The PDK used here is IHP SG13G2 with a modified .lib file: the timing, capacitance and power values were changed, while the .lef, .gds and wire RC files are unchanged. All results below are for the modified .lib, and differ from what the original PDK gives.

--- config.mk ---
export PLATFORM = ihp-sg13g2
export DESIGN_NAME = pwm_multi
export DESIGN_NICKNAME = d
export VERILOG_FILES = /design/src/rtl/pwm_multi.sv
export SDC_FILE = /design/constraint.sdc
export NUM_CORES = 1
export LEC_CHECK = 0
export ABC_AREA = 1
export BUFFER_PORTS_ARGS = -buffer_cell sg13g2_buf_2
export CAP_MARGIN = 0
export CORE_MARGIN = 20
export CORE_UTILIZATION = 40
export CTS_CLUSTER_DIAMETER = 150
export DETAILED_ROUTE_END_ITERATION = 8
export LIB_FILES = /design/modified/sg13g2_stdcell_typ_1p20V_25C.lib
export PLACE_DENSITY = 0.56
export SLEW_MARGIN = 25
export SYNTH_ARGS = -nofsm -noshare
export SYNTH_HDL_FRONTEND = slang
export SYNTH_SLANG_ARGS = --single-unit
--- constraint.sdc ---
create_clock -name clk -period 1.1 [get_ports clk]
set_input_delay 0.11 -clock clk [delete_from_list [all_inputs] [get_ports clk]]
set_output_delay 0.11 -clock clk [all_outputs]
set_load 0.01 [all_outputs]
--- src/rtl/pwm_multi.sv ---
`default_nettype none
// ============================================================================
// Module   : pwm_multi
// Purpose  : Multi-channel PWM generator. All channels share one period
//            counter. The counter runs edge-aligned (0..P, wrap) or
//            center-aligned (0..P..1). Period, duty and mode are
//            double-buffered and move into the active set only on a
//            period boundary, so an output never glitches mid-period.
// Options  : PWM_DEADTIME_EN - adds the dt input, the pwm_n_out output and
//            a per-channel dead-time stage behind the raw compare.
// Revision : 1.0 - initial release
// ============================================================================
module pwm_multi #(
    parameter int CHANNELS = 4,
    parameter int WIDTH    = 8
`ifdef PWM_DEADTIME_EN
    ,
    parameter int DT_WIDTH = 4
`endif
) (
    input  logic                      clk,
    input  logic                      rst,
    input  logic                      en,
    input  logic [WIDTH-1:0]          period,
    input  logic [CHANNELS*WIDTH-1:0] duty,
    input  logic                      center,
    input  logic                      load,
`ifdef PWM_DEADTIME_EN
    input  logic [DT_WIDTH-1:0]       dt,
    output logic [CHANNELS-1:0]       pwm_n_out,
`endif
    output logic                      load_ack,
    output logic                      period_end,
    output logic [CHANNELS-1:0]       pwm_out
);

    typedef enum logic {
        DIR_UP   = 1'b0,
        DIR_DOWN = 1'b1
    } dir_t;

    localparam logic [WIDTH-1:0] C_ONE = WIDTH'(1);

    logic [WIDTH-1:0]    cnt_q, cnt_d;
    dir_t                dir_q, dir_d;
    logic [WIDTH-1:0]    per_act_q, per_act_d, per_sh_q, per_sh_d;
    logic [WIDTH-1:0]    duty_act_q [CHANNELS];
    logic [WIDTH-1:0]    duty_act_d [CHANNELS];
    logic [WIDTH-1:0]    duty_sh_q  [CHANNELS];
    logic [WIDTH-1:0]    duty_sh_d  [CHANNELS];
    logic                mode_act_q, mode_act_d, mode_sh_q, mode_sh_d;
    logic                pending_q, pending_d;
    logic                load_ack_q, load_ack_d;
    logic [CHANNELS-1:0] pwm_q, pwm_d;
    logic [CHANNELS-1:0] raw_d;
    logic                boundary;
    logic                xfer;

    // Boundary detection on the current (pre-edge) counter state
    always_comb begin
        boundary = 1'b0;
        if (!en) begin
            boundary = 1'b1;
        end else if (!mode_act_q) begin
            boundary = (cnt_q == per_act_q);
        end else begin
            boundary = ((dir_q == DIR_DOWN) && (cnt_q == C_ONE)) || (per_act_q <= C_ONE);
        end
    end

    assign xfer = boundary & pending_q;

    // Shadow capture and shadow->active transfer; a load on the transfer
    // cycle lands in shadow and keeps pending set for the next boundary
    always_comb begin
        per_act_d  = per_act_q;
        mode_act_d = mode_act_q;
        duty_act_d = duty_act_q;
        per_sh_d   = per_sh_q;
        mode_sh_d  = mode_sh_q;
        duty_sh_d  = duty_sh_q;
        pending_d  = pending_q;
        load_ack_d = 1'b0;
        if (xfer) begin
            per_act_d  = per_sh_q;
            mode_act_d = mode_sh_q;
            duty_act_d = duty_sh_q;
            pending_d  = 1'b0;
            load_ack_d = 1'b1;
        end
        if (load) begin
            per_sh_d  = period;
            mode_sh_d = center;
            for (int i = 0; i < CHANNELS; i++) begin
                duty_sh_d[i] = duty[i*WIDTH +: WIDTH];
            end
            pending_d = 1'b1;
        end
    end

    // Period counter; a transfer restarts the period so a mode change
    // always begins at cnt=0 counting up
    always_comb begin
        cnt_d = cnt_q;
        dir_d = dir_q;
        if (!en || xfer) begin
            cnt_d = '0;
            dir_d = DIR_UP;
        end else if (!mode_act_q) begin
            cnt_d = (cnt_q >= per_act_q) ? '0 : cnt_q + 1'b1;
        end else if (dir_q == DIR_UP) begin
            if (cnt_q >= per_act_q) begin
                if (per_act_q <= C_ONE) begin
                    // P of 0 or 1: no room to descend, bounce straight to 0
                    cnt_d = '0;
                    dir_d = DIR_UP;
                end else begin
                    cnt_d = cnt_q - 1'b1;
                    dir_d = DIR_DOWN;
                end
            end else begin
                cnt_d = cnt_q + 1'b1;
            end
        end else begin
            if (cnt_q <= C_ONE) begin
                cnt_d = '0;
                dir_d = DIR_UP;
            end else begin
                cnt_d = cnt_q - 1'b1;
            end
        end
    end

    // Raw compare against the next counter value and next active duty, so
    // the output moves on the same edge as the counter
    always_comb begin
        raw_d = '0;
        for (int i = 0; i < CHANNELS; i++) begin
            raw_d[i] = en && (cnt_d < duty_act_d[i]);
        end
    end

`ifdef PWM_DEADTIME_EN
    logic [DT_WIDTH:0]   stab_q [CHANNELS];
    logic [DT_WIDTH:0]   stab_d [CHANNELS];
    logic [CHANNELS-1:0] raw_q;
    logic [CHANNELS-1:0] pwm_n_q, pwm_n_d;

    // Dead time: count how long the raw level has held; a side turns on
    // only once the level has been stable for more than dt cycles
    always_comb begin
        pwm_d   = '0;
        pwm_n_d = '0;
        for (int i = 0; i < CHANNELS; i++) begin
            if (raw_d[i] != raw_q[i]) begin
                stab_d[i] = (DT_WIDTH+1)'(1);
            end else if (stab_q[i] != '1) begin
                stab_d[i] = stab_q[i] + 1'b1;
            end else begin
                stab_d[i] = stab_q[i];
            end
            pwm_d[i]   = raw_d[i] && (stab_d[i] > {1'b0, dt});
            pwm_n_d[i] = en && !raw_d[i] && (stab_d[i] > {1'b0, dt});
        end
    end

    // Dead-time state registers
    always_ff @(posedge clk or negedge rst) begin
        if (!rst) begin
            raw_q   <= '0;
            pwm_n_q <= '0;
            for (int i = 0; i < CHANNELS; i++) begin
                stab_q[i] <= '0;
            end
        end else begin
            raw_q   <= raw_d;
            pwm_n_q <= pwm_n_d;
            stab_q  <= stab_d;
        end
    end

    assign pwm_n_out = pwm_n_q;
`else
    assign pwm_d = raw_d;
`endif

    // Main state registers
    always_ff @(posedge clk or negedge rst) begin
        if (!rst) begin
            cnt_q      <= '0;
            dir_q      <= DIR_UP;
            per_act_q  <= '1;
            per_sh_q   <= '1;
            mode_act_q <= 1'b0;
            mode_sh_q  <= 1'b0;
            pending_q  <= 1'b0;
            load_ack_q <= 1'b0;
            pwm_q      <= '0;
            for (int i = 0; i < CHANNELS; i++) begin
                duty_act_q[i] <= '0;
                duty_sh_q[i]  <= '0;
            end
        end else begin
            cnt_q      <= cnt_d;
            dir_q      <= dir_d;
            per_act_q  <= per_act_d;
            per_sh_q   <= per_sh_d;
            mode_act_q <= mode_act_d;
            mode_sh_q  <= mode_sh_d;
            pending_q  <= pending_d;
            load_ack_q <= load_ack_d;
            pwm_q      <= pwm_d;
            duty_act_q <= duty_act_d;
            duty_sh_q  <= duty_sh_d;
        end
    end

    assign load_ack   = load_ack_q;
    assign period_end = en & boundary;
    assign pwm_out    = pwm_q;

endmodule
`default_nettype wire
--- ihp-sg13g2_excerpts/config.mk ---
# From ihp-sg13g2/config.mk (excerpt)
# The design's config.mk overrides what is set with ?=.
export DONT_USE_CELLS += \
sg13g2_lgcp_1 \
sg13g2_sighold \
sg13g2_slgcp_1 \
sg13g2_dfrbp_2
export MIN_ROUTING_LAYER    ?= Metal2
export MAX_ROUTING_LAYER    ?= Metal5
--- ihp-sg13g2_excerpts/tech.lef ---
# From ihp-sg13g2/lef/sg13g2_tech.lef (excerpt)
LAYER Metal1
  TYPE ROUTING ;
  DIRECTION HORIZONTAL ;
  PITCH 0.42 ;
  WIDTH 0.16 ;
END Metal1
LAYER Metal2
  TYPE ROUTING ;
  DIRECTION VERTICAL ;
  PITCH 0.48 ;
  WIDTH 0.20 ;
END Metal2
LAYER Metal3
  TYPE ROUTING ;
  DIRECTION HORIZONTAL ;
  PITCH 0.42 ;
  WIDTH 0.20 ;
END Metal3
LAYER Metal4
  TYPE ROUTING ;
  DIRECTION VERTICAL ;
  PITCH 0.48 ;
  WIDTH 0.20 ;
END Metal4
LAYER Metal5
  TYPE ROUTING ;
  DIRECTION HORIZONTAL ;
  PITCH 0.42 ;
  WIDTH 0.20 ;
END Metal5
# From ihp-sg13g2/lef/sg13g2_stdcell.lef (excerpt)
SITE CoreSite
  CLASS CORE ;
  SIZE 0.48 BY 3.78 ;
END CoreSite
--- ihp-sg13g2_excerpts/setRC.tcl ---
# From ihp-sg13g2/setRC.tcl (excerpt)
# kohm/um and pF/um, for estimates until the routed wires are extracted.
set_layer_rc -layer Metal2 -resistance 2.53519E-03 -capacitance 1.69121E-04
set_layer_rc -layer Metal3 -resistance 1.54329E-03 -capacitance 1.82832E-04
set_layer_rc -layer Metal4 -resistance 6.31424E-04 -capacitance 1.66454E-04
set_layer_rc -layer Metal5 -resistance 6.84051E-04 -capacitance 8.57431E-05
set_wire_rc -signal -resistance 2.07259E-03 -capacitance 1.73072E-04
set_wire_rc -clock -resistance 2.48603E-03 -capacitance 1.44812E-04
--- ihp-sg13g2_excerpts/modified/cells.lib ---
/* Modified .lib (not the original IHP SG13G2 values) */
/* Excerpt of the modified library that the flow read. It holds, for a selection of cell families,
   the type with the most total area after synthesis (run 1). Some cells of the worst setup path
   after layout (run 1) are included. Delay tables are given for some arcs of that path, cut to the
   rows and columns near its slews and loads. Of an arc's conditions, only those that set its delay
   on the path are kept. Further tables are examples, with their first few index points only.
   Everything else is left out. */
/* /design/modified/sg13g2_stdcell_typ_1p20V_25C.lib (modified) */
library (sg13g2_stdcell_typ_1p20V_25C) {
  delay_model : table_lookup;
  capacitive_load_unit (1,pf);
  leakage_power_unit : "1pW";
  time_unit : "1ns";
  voltage_unit : "1V";
  nom_voltage : 1.2;
  power_lut_template (POWER_7x7ds1) {
    variable_1 : input_transition_time;
    variable_2 : total_output_net_capacitance;
  }
  lu_table_template (TIMING_DELAY_7x7ds1) {
    variable_1 : input_net_transition;
    variable_2 : total_output_net_capacitance;
  }
  power_lut_template (passive_POWER_7x1ds1) {
    variable_1 : input_transition_time;
  }
  cell (sg13g2_a21oi_1) {
    area : 9.072;
    cell_leakage_power : 52.6594;
    pin (Y) {
      direction : "output";
      function : "!((A1*A2)+B1)";
      internal_power () {
        related_pin : "B1";
        rise_power (POWER_7x7ds1) {
          index_1 ("0.0186, 0.0966, 0.174");
          index_2 ("0.001, 0.0234");
          values ( \
            "0.00229297, 0.00275047", \
            "0.00223219, 0.00249601", \
            "0.00238965, 0.00241774" \
          );
        }
      }
    }
    pin (A1) {
      direction : "input";
      capacitance : 0.00331531;
      rise_capacitance : 0.00328451;
      fall_capacitance : 0.00334611;
    }
    pin (A2) {
      direction : "input";
      capacitance : 0.00335444;
      rise_capacitance : 0.0034054;
      fall_capacitance : 0.00330348;
    }
    pin (B1) {
      direction : "input";
      capacitance : 0.00316612;
      rise_capacitance : 0.00324368;
      fall_capacitance : 0.00308857;
    }
  }
  cell (sg13g2_a21oi_2) {
    area : 14.5152;
    pin (Y) {
      direction : "output";
      function : "!((A1*A2)+B1)";
      timing () {
        related_pin : "A1";
        timing_sense : negative_unate;
        timing_type : combinational;
        cell_fall (TIMING_DELAY_7x7ds1) {
          index_1 ("0.0186, 0.0966, 0.174");
          index_2 ("0.001, 0.0468, 0.078");
          values ( \
            "0.0191301, 0.0708234, 0.104847", \
            "0.0337737, 0.0930998, 0.127368", \
            "0.0427526, 0.112619, 0.148861" \
          );
        }
      }
    }
    pin (A1) {
      direction : "input";
      capacitance : 0.00639434;
      rise_capacitance : 0.00633392;
      fall_capacitance : 0.00645476;
    }
    pin (A2) {
      direction : "input";
      capacitance : 0.00668831;
      rise_capacitance : 0.0067885;
      fall_capacitance : 0.00658812;
    }
    pin (B1) {
      direction : "input";
      capacitance : 0.00620412;
      rise_capacitance : 0.00635982;
      fall_capacitance : 0.00604842;
    }
  }
  cell (sg13g2_buf_1) {
    area : 7.2576;
    pin (X) {
      direction : "output";
      function : "A";
      timing () {
        related_pin : "A";
        timing_sense : positive_unate;
        timing_type : combinational;
        cell_fall (TIMING_DELAY_7x7ds1) {
          index_1 ("0.0186, 0.0966");
          index_2 ("0.001, 0.0234");
          values ( \
            "0.0326729, 0.0668924", \
            "0.0529984, 0.0881243" \
          );
        }
      }
    }
    pin (A) {
      direction : "input";
      capacitance : 0.00282924;
      rise_capacitance : 0.00286591;
      fall_capacitance : 0.00279256;
    }
  }
  cell (sg13g2_buf_16) {
    area : 45.36;
    cell_leakage_power : 942.065;
    pin (X) {
      direction : "output";
      function : "A";
    }
    pin (A) {
      direction : "input";
      capacitance : 0.0213124;
      rise_capacitance : 0.0216697;
      fall_capacitance : 0.020955;
    }
  }
  cell (sg13g2_dfrbpq_1) {
    area : 48.9888;
    cell_leakage_power : 387.992;
    pin (Q) {
      direction : "output";
      function : "IQ";
    }
    pin (CLK) {
      direction : "input";
      capacitance : 0.00398834;
      rise_capacitance : 0.00427586;
      fall_capacitance : 0.00365289;
      internal_power () {
        rise_power (passive_POWER_7x1ds1) {
          index_1 ("0.0186, 0.0966, 0.174");
          values ( \
            "0.0114887, 0.0110869, 0.0111144" \
          );
        }
      }
    }
    pin (D) {
      direction : "input";
      capacitance : 0.00204425;
      rise_capacitance : 0.00202972;
      fall_capacitance : 0.0020588;
    }
    pin (RESET_B) {
      direction : "input";
      capacitance : 0.00732479;
      rise_capacitance : 0.00733909;
      fall_capacitance : 0.00731287;
    }
    ff (IQ,IQN) {
      clear : "RESET_B'";
      clocked_on : "CLK";
      next_state : "D";
    }
  }
  cell (sg13g2_dfrbpq_2) {
    area : 50.8032;
    pin (Q) {
      direction : "output";
      function : "IQ";
      timing () {
        related_pin : "CLK";
        timing_sense : non_unate;
        timing_type : rising_edge;
        cell_rise (TIMING_DELAY_7x7ds1) {
          index_1 ("0.0186, 0.0966, 0.174");
          index_2 ("0.001, 0.0468");
          values ( \
            "0.105512, 0.150724", \
            "0.129168, 0.174375", \
            "0.14535, 0.190547" \
          );
        }
      }
    }
    pin (CLK) {
      direction : "input";
      capacitance : 0.00400185;
      rise_capacitance : 0.00428986;
      fall_capacitance : 0.00366582;
    }
    pin (D) {
      direction : "input";
      capacitance : 0.00204952;
      rise_capacitance : 0.0020352;
      fall_capacitance : 0.00206387;
    }
    pin (RESET_B) {
      direction : "input";
      capacitance : 0.00738824;
      rise_capacitance : 0.00740316;
      fall_capacitance : 0.00737581;
    }
    ff (IQ,IQN) {
      clear : "RESET_B'";
      clocked_on : "CLK";
      next_state : "D";
    }
  }
  cell (sg13g2_inv_1) {
    area : 5.4432;
    cell_leakage_power : 37.8019;
    pin (Y) {
      direction : "output";
      function : "!(A)";
      timing () {
        related_pin : "A";
        timing_sense : negative_unate;
        timing_type : combinational;
        cell_rise (TIMING_DELAY_7x7ds1) {
          index_1 ("0.0186, 0.0966, 0.174");
          index_2 ("0.001, 0.0234, 0.039");
          values ( \
            "0.0170687, 0.0704644, 0.106354", \
            "0.0330617, 0.105725, 0.143044", \
            "0.0410512, 0.133655, 0.175327" \
          );
        }
      }
    }
    pin (A) {
      direction : "input";
      capacitance : 0.00372769;
      rise_capacitance : 0.00379496;
      fall_capacitance : 0.00366042;
    }
  }
  cell (sg13g2_mux2_1) {
    area : 18.144;
    cell_leakage_power : 182.291;
    pin (X) {
      direction : "output";
      function : "(!S*A0)+(S*A1)";
      timing () {
        related_pin : "A0";
        timing_sense : positive_unate;
        timing_type : combinational;
        cell_rise (TIMING_DELAY_7x7ds1) {
          index_1 ("0.0186, 0.0966");
          index_2 ("0.001, 0.0234, 0.039");
          values ( \
            "0.0505456, 0.0957274, 0.124127", \
            "0.0732667, 0.118661, 0.147123" \
          );
        }
      }
    }
    pin (A0) {
      direction : "input";
      capacitance : 0.00392058;
      rise_capacitance : 0.00398044;
      fall_capacitance : 0.00386069;
    }
    pin (A1) {
      direction : "input";
      capacitance : 0.0040673;
      rise_capacitance : 0.00412693;
      fall_capacitance : 0.00400767;
    }
    pin (S) {
      direction : "input";
      capacitance : 0.00712094;
      rise_capacitance : 0.00718619;
      fall_capacitance : 0.00705568;
    }
  }
  cell (sg13g2_nand2_1) {
    area : 7.2576;
    cell_leakage_power : 48.7474;
    pin (Y) {
      direction : "output";
      function : "!(A*B)";
      internal_power () {
        related_pin : "B";
        rise_power (POWER_7x7ds1) {
          index_1 ("0.0186, 0.0966, 0.174");
          index_2 ("0.001, 0.0234");
          values ( \
            "0.0022826, 0.00245524", \
            "0.00210409, 0.00229595", \
            "0.00224022, 0.00222379" \
          );
        }
      }
    }
    pin (A) {
      direction : "input";
      capacitance : 0.00317452;
      rise_capacitance : 0.0032204;
      fall_capacitance : 0.00312864;
    }
    pin (B) {
      direction : "input";
      capacitance : 0.00327593;
      rise_capacitance : 0.00340563;
      fall_capacitance : 0.00314622;
    }
  }
  cell (sg13g2_nand2_2) {
    area : 10.8864;
    pin (Y) {
      direction : "output";
      function : "!(A*B)";
      timing () {
        related_pin : "A";
        timing_sense : negative_unate;
        timing_type : combinational;
        cell_rise (TIMING_DELAY_7x7ds1) {
          index_1 ("0.0186, 0.0966");
          index_2 ("0.001, 0.0468");
          values ( \
            "0.0128802, 0.0546167", \
            "0.0245523, 0.0814918" \
          );
        }
      }
    }
    pin (A) {
      direction : "input";
      capacitance : 0.00615078;
      rise_capacitance : 0.00625264;
      fall_capacitance : 0.00604893;
    }
    pin (B) {
      direction : "input";
      capacitance : 0.00628444;
      rise_capacitance : 0.00654754;
      fall_capacitance : 0.00602135;
    }
  }
  cell (sg13g2_nor2_1) {
    area : 7.2576;
    cell_leakage_power : 45.6079;
    pin (Y) {
      direction : "output";
      function : "!(A+B)";
    }
    pin (A) {
      direction : "input";
      capacitance : 0.00370963;
      rise_capacitance : 0.00367486;
      fall_capacitance : 0.0037444;
    }
    pin (B) {
      direction : "input";
      capacitance : 0.00356125;
      rise_capacitance : 0.00365118;
      fall_capacitance : 0.00347131;
    }
  }
  cell (sg13g2_nor3_1) {
    area : 9.072;
    pin (Y) {
      direction : "output";
      function : "!(A+B+C)";
      timing () {
        related_pin : "C";
        timing_sense : negative_unate;
        timing_type : combinational;
        cell_rise (TIMING_DELAY_7x7ds1) {
          index_1 ("0.0186, 0.0966, 0.174");
          index_2 ("0.001, 0.0234");
          values ( \
            "0.0346311, 0.161219", \
            "0.0503546, 0.179752", \
            "0.0607306, 0.198858" \
          );
        }
      }
    }
    pin (A) {
      direction : "input";
      capacitance : 0.0036734;
      rise_capacitance : 0.00362356;
      fall_capacitance : 0.00372322;
    }
    pin (B) {
      direction : "input";
      capacitance : 0.00368716;
      rise_capacitance : 0.00367543;
      fall_capacitance : 0.00369889;
    }
    pin (C) {
      direction : "input";
      capacitance : 0.00353649;
      rise_capacitance : 0.00363094;
      fall_capacitance : 0.00344203;
    }
  }
  cell (sg13g2_o21ai_1) {
    area : 9.072;
    cell_leakage_power : 89.9144;
    pin (Y) {
      direction : "output";
      function : "!((A1+A2)*B1)";
      timing () {
        related_pin : "A1";
        timing_sense : negative_unate;
        timing_type : combinational;
        cell_rise (TIMING_DELAY_7x7ds1) {
          index_1 ("0.0186, 0.0966, 0.174");
          index_2 ("0.001, 0.0234");
          values ( \
            "0.051468, 0.172193", \
            "0.0734182, 0.197145", \
            "0.0876907, 0.218499" \
          );
        }
      }
    }
    pin (A1) {
      direction : "input";
      capacitance : 0.00350641;
      rise_capacitance : 0.00360275;
      fall_capacitance : 0.00341008;
    }
    pin (A2) {
      direction : "input";
      capacitance : 0.00347422;
      rise_capacitance : 0.00366864;
      fall_capacitance : 0.00327981;
    }
    pin (B1) {
      direction : "input";
      capacitance : 0.00333802;
      rise_capacitance : 0.0034316;
      fall_capacitance : 0.00324443;
    }
  }
  cell (sg13g2_xnor2_1) {
    area : 14.5152;
    cell_leakage_power : 91.5405;
    pin (Y) {
      direction : "output";
      function : "!(A^B)";
    }
    pin (A) {
      direction : "input";
      capacitance : 0.0062964;
      rise_capacitance : 0.00633358;
      fall_capacitance : 0.00625923;
    }
    pin (B) {
      direction : "input";
      capacitance : 0.00569891;
      rise_capacitance : 0.00572276;
      fall_capacitance : 0.00567505;
    }
  }
  cell (sg13g2_xor2_1) {
    area : 14.5152;
    pin (X) {
      direction : "output";
      function : "(A^B)";
      timing () {
        related_pin : "A";
        timing_sense : positive_unate;
        timing_type : combinational;
        when : "!B";
        cell_rise (TIMING_DELAY_7x7ds1) {
          index_1 ("0.0186, 0.0966");
          index_2 ("0.001, 0.0234");
          values ( \
            "0.0402278, 0.115158", \
            "0.0608731, 0.135424" \
          );
        }
      }
    }
    pin (A) {
      direction : "input";
      capacitance : 0.0064347;
      rise_capacitance : 0.00651129;
      fall_capacitance : 0.00635811;
    }
    pin (B) {
      direction : "input";
      capacitance : 0.00575188;
      rise_capacitance : 0.00584278;
      fall_capacitance : 0.00566098;
    }
  }
}
# results with the modified .lib
* The excerpt's cells in the synthesized netlist (run 1) *
instances and area
  cell type                      number  total area (um^2)
  dfrbpq_1                       97      4751.9
  nand2_1                        91      660.4
  a21oi_1                        62      562.5
  nor2_1                         66      479.0
  mux2_1                         23      417.3
  inv_1                          60      326.6
  buf_16                         4       181.4
  o21ai_1                        18      163.3
  xnor2_1                        11      159.7
  nor3_1                         9       81.6
  buf_1                          9       65.3
  xor2_1                         4       58.1
  nand2_2                        4       43.5
  a21oi_2                        1       14.5
  types not in the excerpt (13)  86      917.5
  total                          545     8882.7

* Cell delays on the worst setup path of the routed design (run 1) *
Extracted parasitics: loads include the wires, and delays are computed at the effective capacitance, not at the whole load.

launch
  path type = register to register
  launch clock arrival = 0.2004 ns

arc by arc
  cell type  pins      edges         input wire delay (ns)  input slew (ns)  load capacitance (pF)  cell delay (ns)
  dfrbpq_2   CLK -> Q  rise -> rise  0.0000                 0.0182           0.0404                 0.1441
  xor2_1     A -> X    rise -> rise  0.0004                 0.0580           0.0050                 0.0640
  nand2_1    B -> Y    rise -> fall  0.0000                 0.0390           0.0084                 0.0461
  nor2_2     A -> Y    fall -> rise  0.0001                 0.0377           0.0127                 0.0510
  nand3_1    C -> Y    rise -> fall  0.0002                 0.0440           0.0118                 0.0828
  nand2_2    B -> Y    fall -> rise  0.0001                 0.0771           0.0125                 0.0396
  nand2_2    A -> Y    rise -> fall  0.0001                 0.0299           0.0117                 0.0347
  a21oi_2    A2 -> Y   fall -> rise  0.0001                 0.0296           0.0431                 0.0943
  a21oi_2    A1 -> Y   rise -> fall  0.0018                 0.1062           0.0131                 0.0508
  buf_1      A -> X    fall -> fall  0.0002                 0.0360           0.0199                 0.0661
  nor3_1     C -> Y    fall -> rise  0.0002                 0.0433           0.0083                 0.0811
  nor2_2     B -> Y    rise -> fall  0.0001                 0.0875           0.0043                 0.0272
  nand2_1    B -> Y    fall -> rise  0.0000                 0.0169           0.0072                 0.0273
  nand2_1    A -> Y    rise -> fall  0.0001                 0.0254           0.0069                 0.0360
  nand2_2    A -> Y    fall -> rise  0.0001                 0.0317           0.0076                 0.0212
  nand2_2    B -> Y    rise -> fall  0.0001                 0.0195           0.0180                 0.0444
  nand2_2    A -> Y    fall -> rise  0.0005                 0.0435           0.0133                 0.0290
  a21oi_2    A1 -> Y   rise -> fall  0.0003                 0.0258           0.0031                 0.0229

end of the path
  data arrival time = 1.1671 ns
  required time = 1.2260 ns
  slack = 0.0589 ns

# results with the modified .lib
==> out/metrics.yaml, run 1 <==
yosys:
  yosysUniqueCellTypes: 27
  yosysWarnings: 1
  syn_inst: 545
  synth_nets: 590
  ys_seq_area_share_pct: 53.50
  syn-cell-area_mm2: 0.008883
  synthTopCellsByCount: "dfrbpq_1 (97), nand2_1 (91), nor2_1 (66), a21oi_1 (62), inv_1 (60)"
  synth-seq-cells: 97
  ys_top_cells_by_area: "dfrbpq_1 (53%), nand2_1 (7.4%), a21oi_1 (6.3%), nor2_1 (5.4%), mux2_1 (4.7%)"
  yosysTopAreaCellShare_pct: 53.50
  synth.avg_cell_area_um2: 16.30
  ys.flop_type: "dfrbpq_1"
  yosysTopAreaCell: "dfrbpq_1"
  yosysMostFrequentCell: "dfrbpq_1"
place:
  detailed_place_hpwl_mm: 12.71
  port_buffers: 50
  postPlaceCellArea_mm2: 0.009482
  gp_congestion: 0.4846
setup_path:
  required_ns: 1.23
  end_kind: "register"
  critical_path_class: "reg2reg"
  reg2reg_from: "cnt_q[5]"
  crit_start: "cnt_q[5]"
  rrSetupSlack_ns: 0.06
  start_kind: "register"
  reg2regPathDepth: 17
  regToRegEndpoint: "pwm_out[3]"
  crit_fanout: 8
  arrival_ns: 1.17
hold_path:
  hp-start: "duty[7]"
  min_path_cells: 3
  hp-class: "in2reg"
  holdPathEnd: "duty_sh_q[31]"
drt:
  route.vias.total: 4011
  final_antenna_net_count: 0
  post_drt_wl_per_cell_um: 23.12
  via_per_inst: 5.586
  drc: 0
  first_pass_iters: 4
  drt-total-wl_mm: 16.60
  drtIter0Drc: 130
timing:
  skew_ns: 0.01061
  setup_viol: 0
  slew_headroom_pct: 91.31
  fmax_mhz: 960.5
  fin_crit_sh_pct: 94.65
  drv_fanout: 1
  rsz0062_at_grt: "yes"
  holdWs_ns: 0.01877
  worstMarginPinSlew_ns: 0.2178
  period_needed_ns: 1.041
  hold_viol: 0
  maxSlewViolCount: 0
status:
  violations: "max-fanout violations"
  status: "complete, but fails checks"
floorplan:
  core_area_mm2: 0.02137
  dieArea_mm2: 0.03573
  start_util_pct: 41.56
  tap_cells: 0
  placementRows: 38
  die_height_um: 189.0
  pin_count: 51
  die_w_um: 189.0
layout:
  syn_to_final_growth_pct: 24.49
  diodes: 0
  post-route-util_pct: 51.74
  final_area_mm2: 0.01106
  layout-drive-gt1-share_pct: 23.26
  layout.nets: 750
pwr:
  ir_drop_v: 0.07276
  total_power_mw: 14.18
  power-per-cell-area_mw_per_mm2: 1282
  leakage_nw: 482.1
clock_tree:
  cts_tree: "done"
  clock-sinks: 97
  cts_buffer_depth: 2
  cts_buffers: 17
  cts.clk_slew.worst_paths_ns: 0.02
  cts-root-buf: "buf_8"
  clock_latency_ns: 0.20
  cts-htree-levels: 4
global_route:
  grt_overflow: 0
  track_usage_pct: 6.163
  grt_first_pass_wirelength_mm: 25.17
  antenna_found_initial: 0
  grt_pass1_vias: 4102
  grt_max_degree: 17
run:
  cap_violations: 0
[where the power goes]
group	internal (mW)	switching [mW]
clock network	2.51	1.35
registers	5.97	0.352
logic	1.74	2.26
[worst max path at each step]
| stage | depth (start not counted) | end | slack (ns) |
|---|---|---|---|
| final | 17 | pwm_out[3] | 0.06 |
| after global routing | 18 | pwm_out[1] | -0.06 |
| after CTS | 20 | pwm_out[3] | 0.002 |
| after detailed placement | 21 | pwm_out[3] | -0.01 |
| after global placement | 20 | pwm_out[3] | -0.007 |
| after floorplan | 16 | pwm_out[0] | 0.13 |
[worst max-delay path: stages, from the launching register on]
cell and delay (ns):
dfrbpq_2 0.14, xor2_1 0.06, nand2_1 0.05, nor2_2 0.05, nand3_1 0.08, nand2_2 0.04
nand2_2 0.03, a21oi_2 0.09, a21oi_2 0.05, buf_1 0.07, nor3_1 0.08, nor2_2 0.03
nand2_1 0.03, nand2_1 0.04, nand2_2 0.02, nand2_2 0.04, nand2_2 0.03, a21oi_2 0.02
[metrics by stage]
stage | std cells | worst slack (ns) | setup TNS (ns)
3_5_place_dp | 644 | -0.01441 | -0.01743
5_1_grt | 718 | -0.06083 | -0.2106
2_1_floorplan | 545 | 0.1343 | 0
3_3_place_gp | 644 | -0.007340 | -0.007340
4_1_cts | 684 | 0.002447 | 0
6_report | 718 | 0.05889 | 0
[flip-flops by register name (all words and copies together) (netlist names)]
name,flops
pending_q,1
duty_sh_q,32
load_ack,1
duty_act_q,32
per_sh_q,8
mode_act_q,1
cnt_q,8
mode_sh_q,1
pwm_out,4
dir_q,1
per_act_q,8
[timing repair]
item,CTS,global route
endpoints found under the hold margin,8,13
setup buffers,0,23
gates resized for setup,9,67
setup endpoints to repair,3,5
hold buffers,8,13
pin swaps,0,25
[metal layers]
| metal | GRT usage [%] | wire length, µm | up-vias |
|---|---|---|---|
| Metal5 | 0 | 0 | - |
| Metal2 | 15.32 | 9336 | 1797 |
| Metal4 | 0 | 305 | 0 |
| Metal1 | - | - | 2162 |
| Metal3 | 9.934 | 6955 | 52 |
[cells by family (layout without fill, tap and decap cells)]
| logic type | count (synthesis) | after routing | synth area share (%) |
|---|---|---|---|
| xor+xnor | 15 | 15 | 2.451 |
| flops | 97 | 97 | 53.50 |
| compound gates | 100 | 100 | 10.74 |
| buf+inv | 86 | 259 | 8.620 |
| simple gates | 224 | 224 | 20.00 |
| mux | 23 | 23 | 4.698 |
[cell type report]
| cell class | instances | area [µm²] |
|---|---|---|
| repair buffers | 162 | 1519 |
| inverters | 65 | 388.3 |
| multi-input cells | 362 | 3551 |
| flip-flops and latches | 97 | 4770 |
| fillers | 1259 | 10310 |
| clock buffers | 17 | 749.3 |
| clock inverters | 15 | 81.65 |
[placed cells by master, fill, tap and decap left out, types with 11 or more instances in the layout]
master	n
inv_1	65
inv_2	13
buf_1	74
nand2_2	28
dfrbpq_1	87
nor2_2	13
buf_16	16
nand2_1	67
buf_2	63
nand2b_1	23
o21ai_1	18
nand3_1	13
nor2_1	58
a21oi_1	56
mux2_1	23
xnor2_1	11
a22oi_1	15
dlygate4sd3_1	21
Power figures use the tool's default switching activity.
==> inputs of run 2 (changes only) <==
==> constraint.sdc (replaced) <==
create_clock -name clk -period 1.1 [get_ports clk]
set_input_delay 0.055 -clock clk [delete_from_list [all_inputs] [get_ports clk]]
set_output_delay 0.055 -clock clk [all_outputs]
set_load 0.01 [all_outputs]
# results with the modified .lib
==> run 2 against run 1 <==
Net effect: the run still ends with max-fanout violations unresolved; via count up 2.0%; fmax fell by 0.83%; final area grew 2.8%; first-iteration DRC count up 12%; clock skew down 0.0025 ns; routed wire length is 0.37% higher; register-to-register slack is essentially flat; utilization grew 1.5 points; worst setup slack lost 0.0088 ns; critical path type unchanged; largest cell class unchanged.
==> out/metrics.yaml, run 2 (synthesis gave the netlist of run 1 again) <==
status:
  status: "complete, but fails checks"
  violations: "max-fanout violations"
setup_path:
  crit_fanout: 6  # -2
  end_kind: "register"
  slowest_delay_ns: 0.15  # about the same
  arrival_ns: 1.17  # about the same
  critical_path_class: "reg2reg"
  required_ns: 1.22  # about the same
  path_cells: "xor2_1 -> nand2_1 -> nor2_2 -> buf_1 -> nand3_1 -> nand2_1 -> nand2_2 -> a21oi_2 -> buf_2 -> o21ai_1 -> o21ai_1 -> nand2_1 -> buf_4 -> a22oi_1 -> nand2_2 -> nand2_2 -> a21oi_1"
  start_kind: "register"
  crit_slowest_cell: "dfrbpq_2"
global_route:
  grt_max_degree: 17  # unchanged
  grt_first_pass_wirelength_mm: 26.20  # +4.1%
  antenna_found_initial: 0  # unchanged
  track_usage_pct: 6.364  # +0.20 points
  grt_pass1_vias: 4211  # +2.7%
  grt_overflow: 0  # unchanged
timing:
  period_needed_ns: 1.050  # +0.008756 ns
  holdWs_ns: 0.02502  # +0.006246 ns
  maxSlewViolCount: 0  # unchanged
  rsz0062_at_grt: "yes"
  fin_crit_sh_pct: 95.44  # +0.80 points
  setup_viol: 0  # unchanged
  worstMarginPinSlew_ns: 0.1956  # -0.02227 ns
  slew_headroom_pct: 92.20  # +0.89 points
  fmax_mhz: 952.5  # -0.83%
  skew_ns: 0.008100  # -0.002509 ns
  drv_fanout: 1  # unchanged
  hold_viol: 0  # unchanged
drt:
  wl_metal3_mm: 6.973  # +0.26%
  first_pass_iters: 4  # unchanged
  final_antenna_net_count: 0  # unchanged
  drt-metal2-wl_mm: 9.418  # +0.88%
  drt-total-wl_mm: 16.66  # +0.37%
  route.vias.total: 4091  # +2.0%
  post_drt_wl_per_cell_um: 22.51  # -2.6%
  via_per_inst: 5.528  # -1.0%
  drc: 0  # unchanged
  drtIter0Drc: 146  # +12%
  dr_wl_metal4_um: 268  # -12%
clock_tree:
  cts_buffers: 17  # unchanged
  cts-htree-levels: 4  # unchanged
  cts-root-buf: "buf_8"
  cts_buffer_depth: 2  # unchanged
  cts_tree: "done"
  clock-sinks: 97  # unchanged
  cts.clk_slew.worst_paths_ns: 0.02  # about the same
  clock_latency_ns: 0.20  # about the same
layout:
  layout-drive-gt1-share_pct: 21.49  # -1.8 points
  final_common_cell: "dfrbpq_1"
  diodes: 0  # unchanged
  layout.nets: 772  # +2.9%
  syn_to_final_growth_pct: 28.02
  final_area_mm2: 0.01137  # +2.8%
  final_cell_mix: "dfrbpq_1 (83), nand2_1 (72), buf_1 (71), inv_1 (68), buf_2 (67)"
  reg_top3: "duty_act_q: 32 flops, duty_sh_q: 32 flops"
floorplan:
  die_height_um: 189.0  # unchanged
  die_w_um: 189.0  # unchanged
  tap_cells: 0  # unchanged
  dieArea_mm2: 0.03573  # unchanged
  placementRows: 38  # unchanged
  start_util_pct: 41.56  # unchanged
  core_area_mm2: 0.02137  # unchanged
  pin_count: 51  # unchanged
pwr:
  power-per-cell-area_mw_per_mm2: 1252  # -2.4%
  ir_drop_v: 0.01902  # -74%
  leakage_nw: 478.3  # -0.79%
place:
  detailed_place_hpwl_mm: 12.64  # -0.52%
  port_buffers: 50  # unchanged
  gp_congestion: 0.4819  # -0.56%
  postPlaceCellArea_mm2: 0.009473  # about the same
hold_path:
  hp-class: "in2async"
run:
  cap_violations: 0  # unchanged
==> run 2: worst paths after layout <==
path                             start       endpoint  slack [ns]  cells after the start
max in group asynchronous          rst          dir_q        0.75                      3
setup / recovery              cnt_q[6]     pwm_out[3]        0.05                     17
hold / removal                     rst  duty_sh_q[16]        0.03                      1
min in group clk                  load  duty_sh_q[19]        0.05                      2
setup reg to reg              cnt_q[6]     pwm_out[3]        0.05                     17
hold reg to reg            per_sh_q[5]    per_sh_q[5]        0.18                      2
==> run 2: layout make-up <==
class	count	area (µm²)
fill	1207	10000
sequential	97	4777
multi-input combinational	362	3505
timing repair buffer	184	1876
clock buffer	17	749.3
inverter	65	382.8
clock inverter	15	81.65
==> run 2: worst max-delay path: cells and delay by family (launching register included) <==
family,cells,cell delay (ns)
and+or+nand+nor,8,0.37
AOI/OAI and AO/OA,5,0.24
buffers and inverters,3,0.16
DFF,1,0.15
xor gates and xnor gates,1,0.06
==> run 2: routing by layer <==
layer / GRT usage, % / vias up / part of all wire (%)
Metal3: 10.00 / 63 / 42
Metal4: 0.06216 / 0 / 1.6
Metal5: 0 / - / 0
Metal1: - / 2211 / -
Metal2: 16.09 / 1817 / 57
==> run 2: repair_timing <==
| action | CTS | global route |
|---|---|---|
| hold buffers | 42 | 0 |
| pin swaps | 0 | 22 |
| resized for setup | 8 | 56 |
| gates cloned | 0 | 0 |
| setup buffers | 1 | 22 |
| hold endpoints to repair | 45 | 0 |
| endpoints found under the setup margin | 3 | 8 |
==> run 2: per-stage QoR <==
| step | utilization [%] | std cells | power [mW] | setup TNS (ns) | setup WS (ns) |
|---|---|---|---|---|---|
| 2_1_floorplan | - | 545 | 8.840 | 0 | 0.1343 |
| 6_report | 53.21 | 740 | 14.24 | 0 | 0.05014 |
| 5_1_grt | 53.21 | 740 | 14.88 | -0.06526 | -0.02279 |
| 4_1_cts | 51.52 | 718 | 13.79 | 0 | 0.002147 |
| 3_5_place_dp | 44.32 | 643 | 9.704 | -0.02082 | -0.01314 |
| 3_3_place_gp | 44.32 | 643 | 9.664 | -0.01003 | -0.01003 |
==> run 2: power by group <==
| part | total (mW) | switching (mW) | internal (mW) |
|---|---|---|---|
| logic | 4.05 | 2.26 | 1.79 |
| clock network | 3.88 | 1.37 | 2.50 |
| registers | 6.31 | 0.334 | 5.97 |
| total | 14.2 | 3.97 | 10.3 |
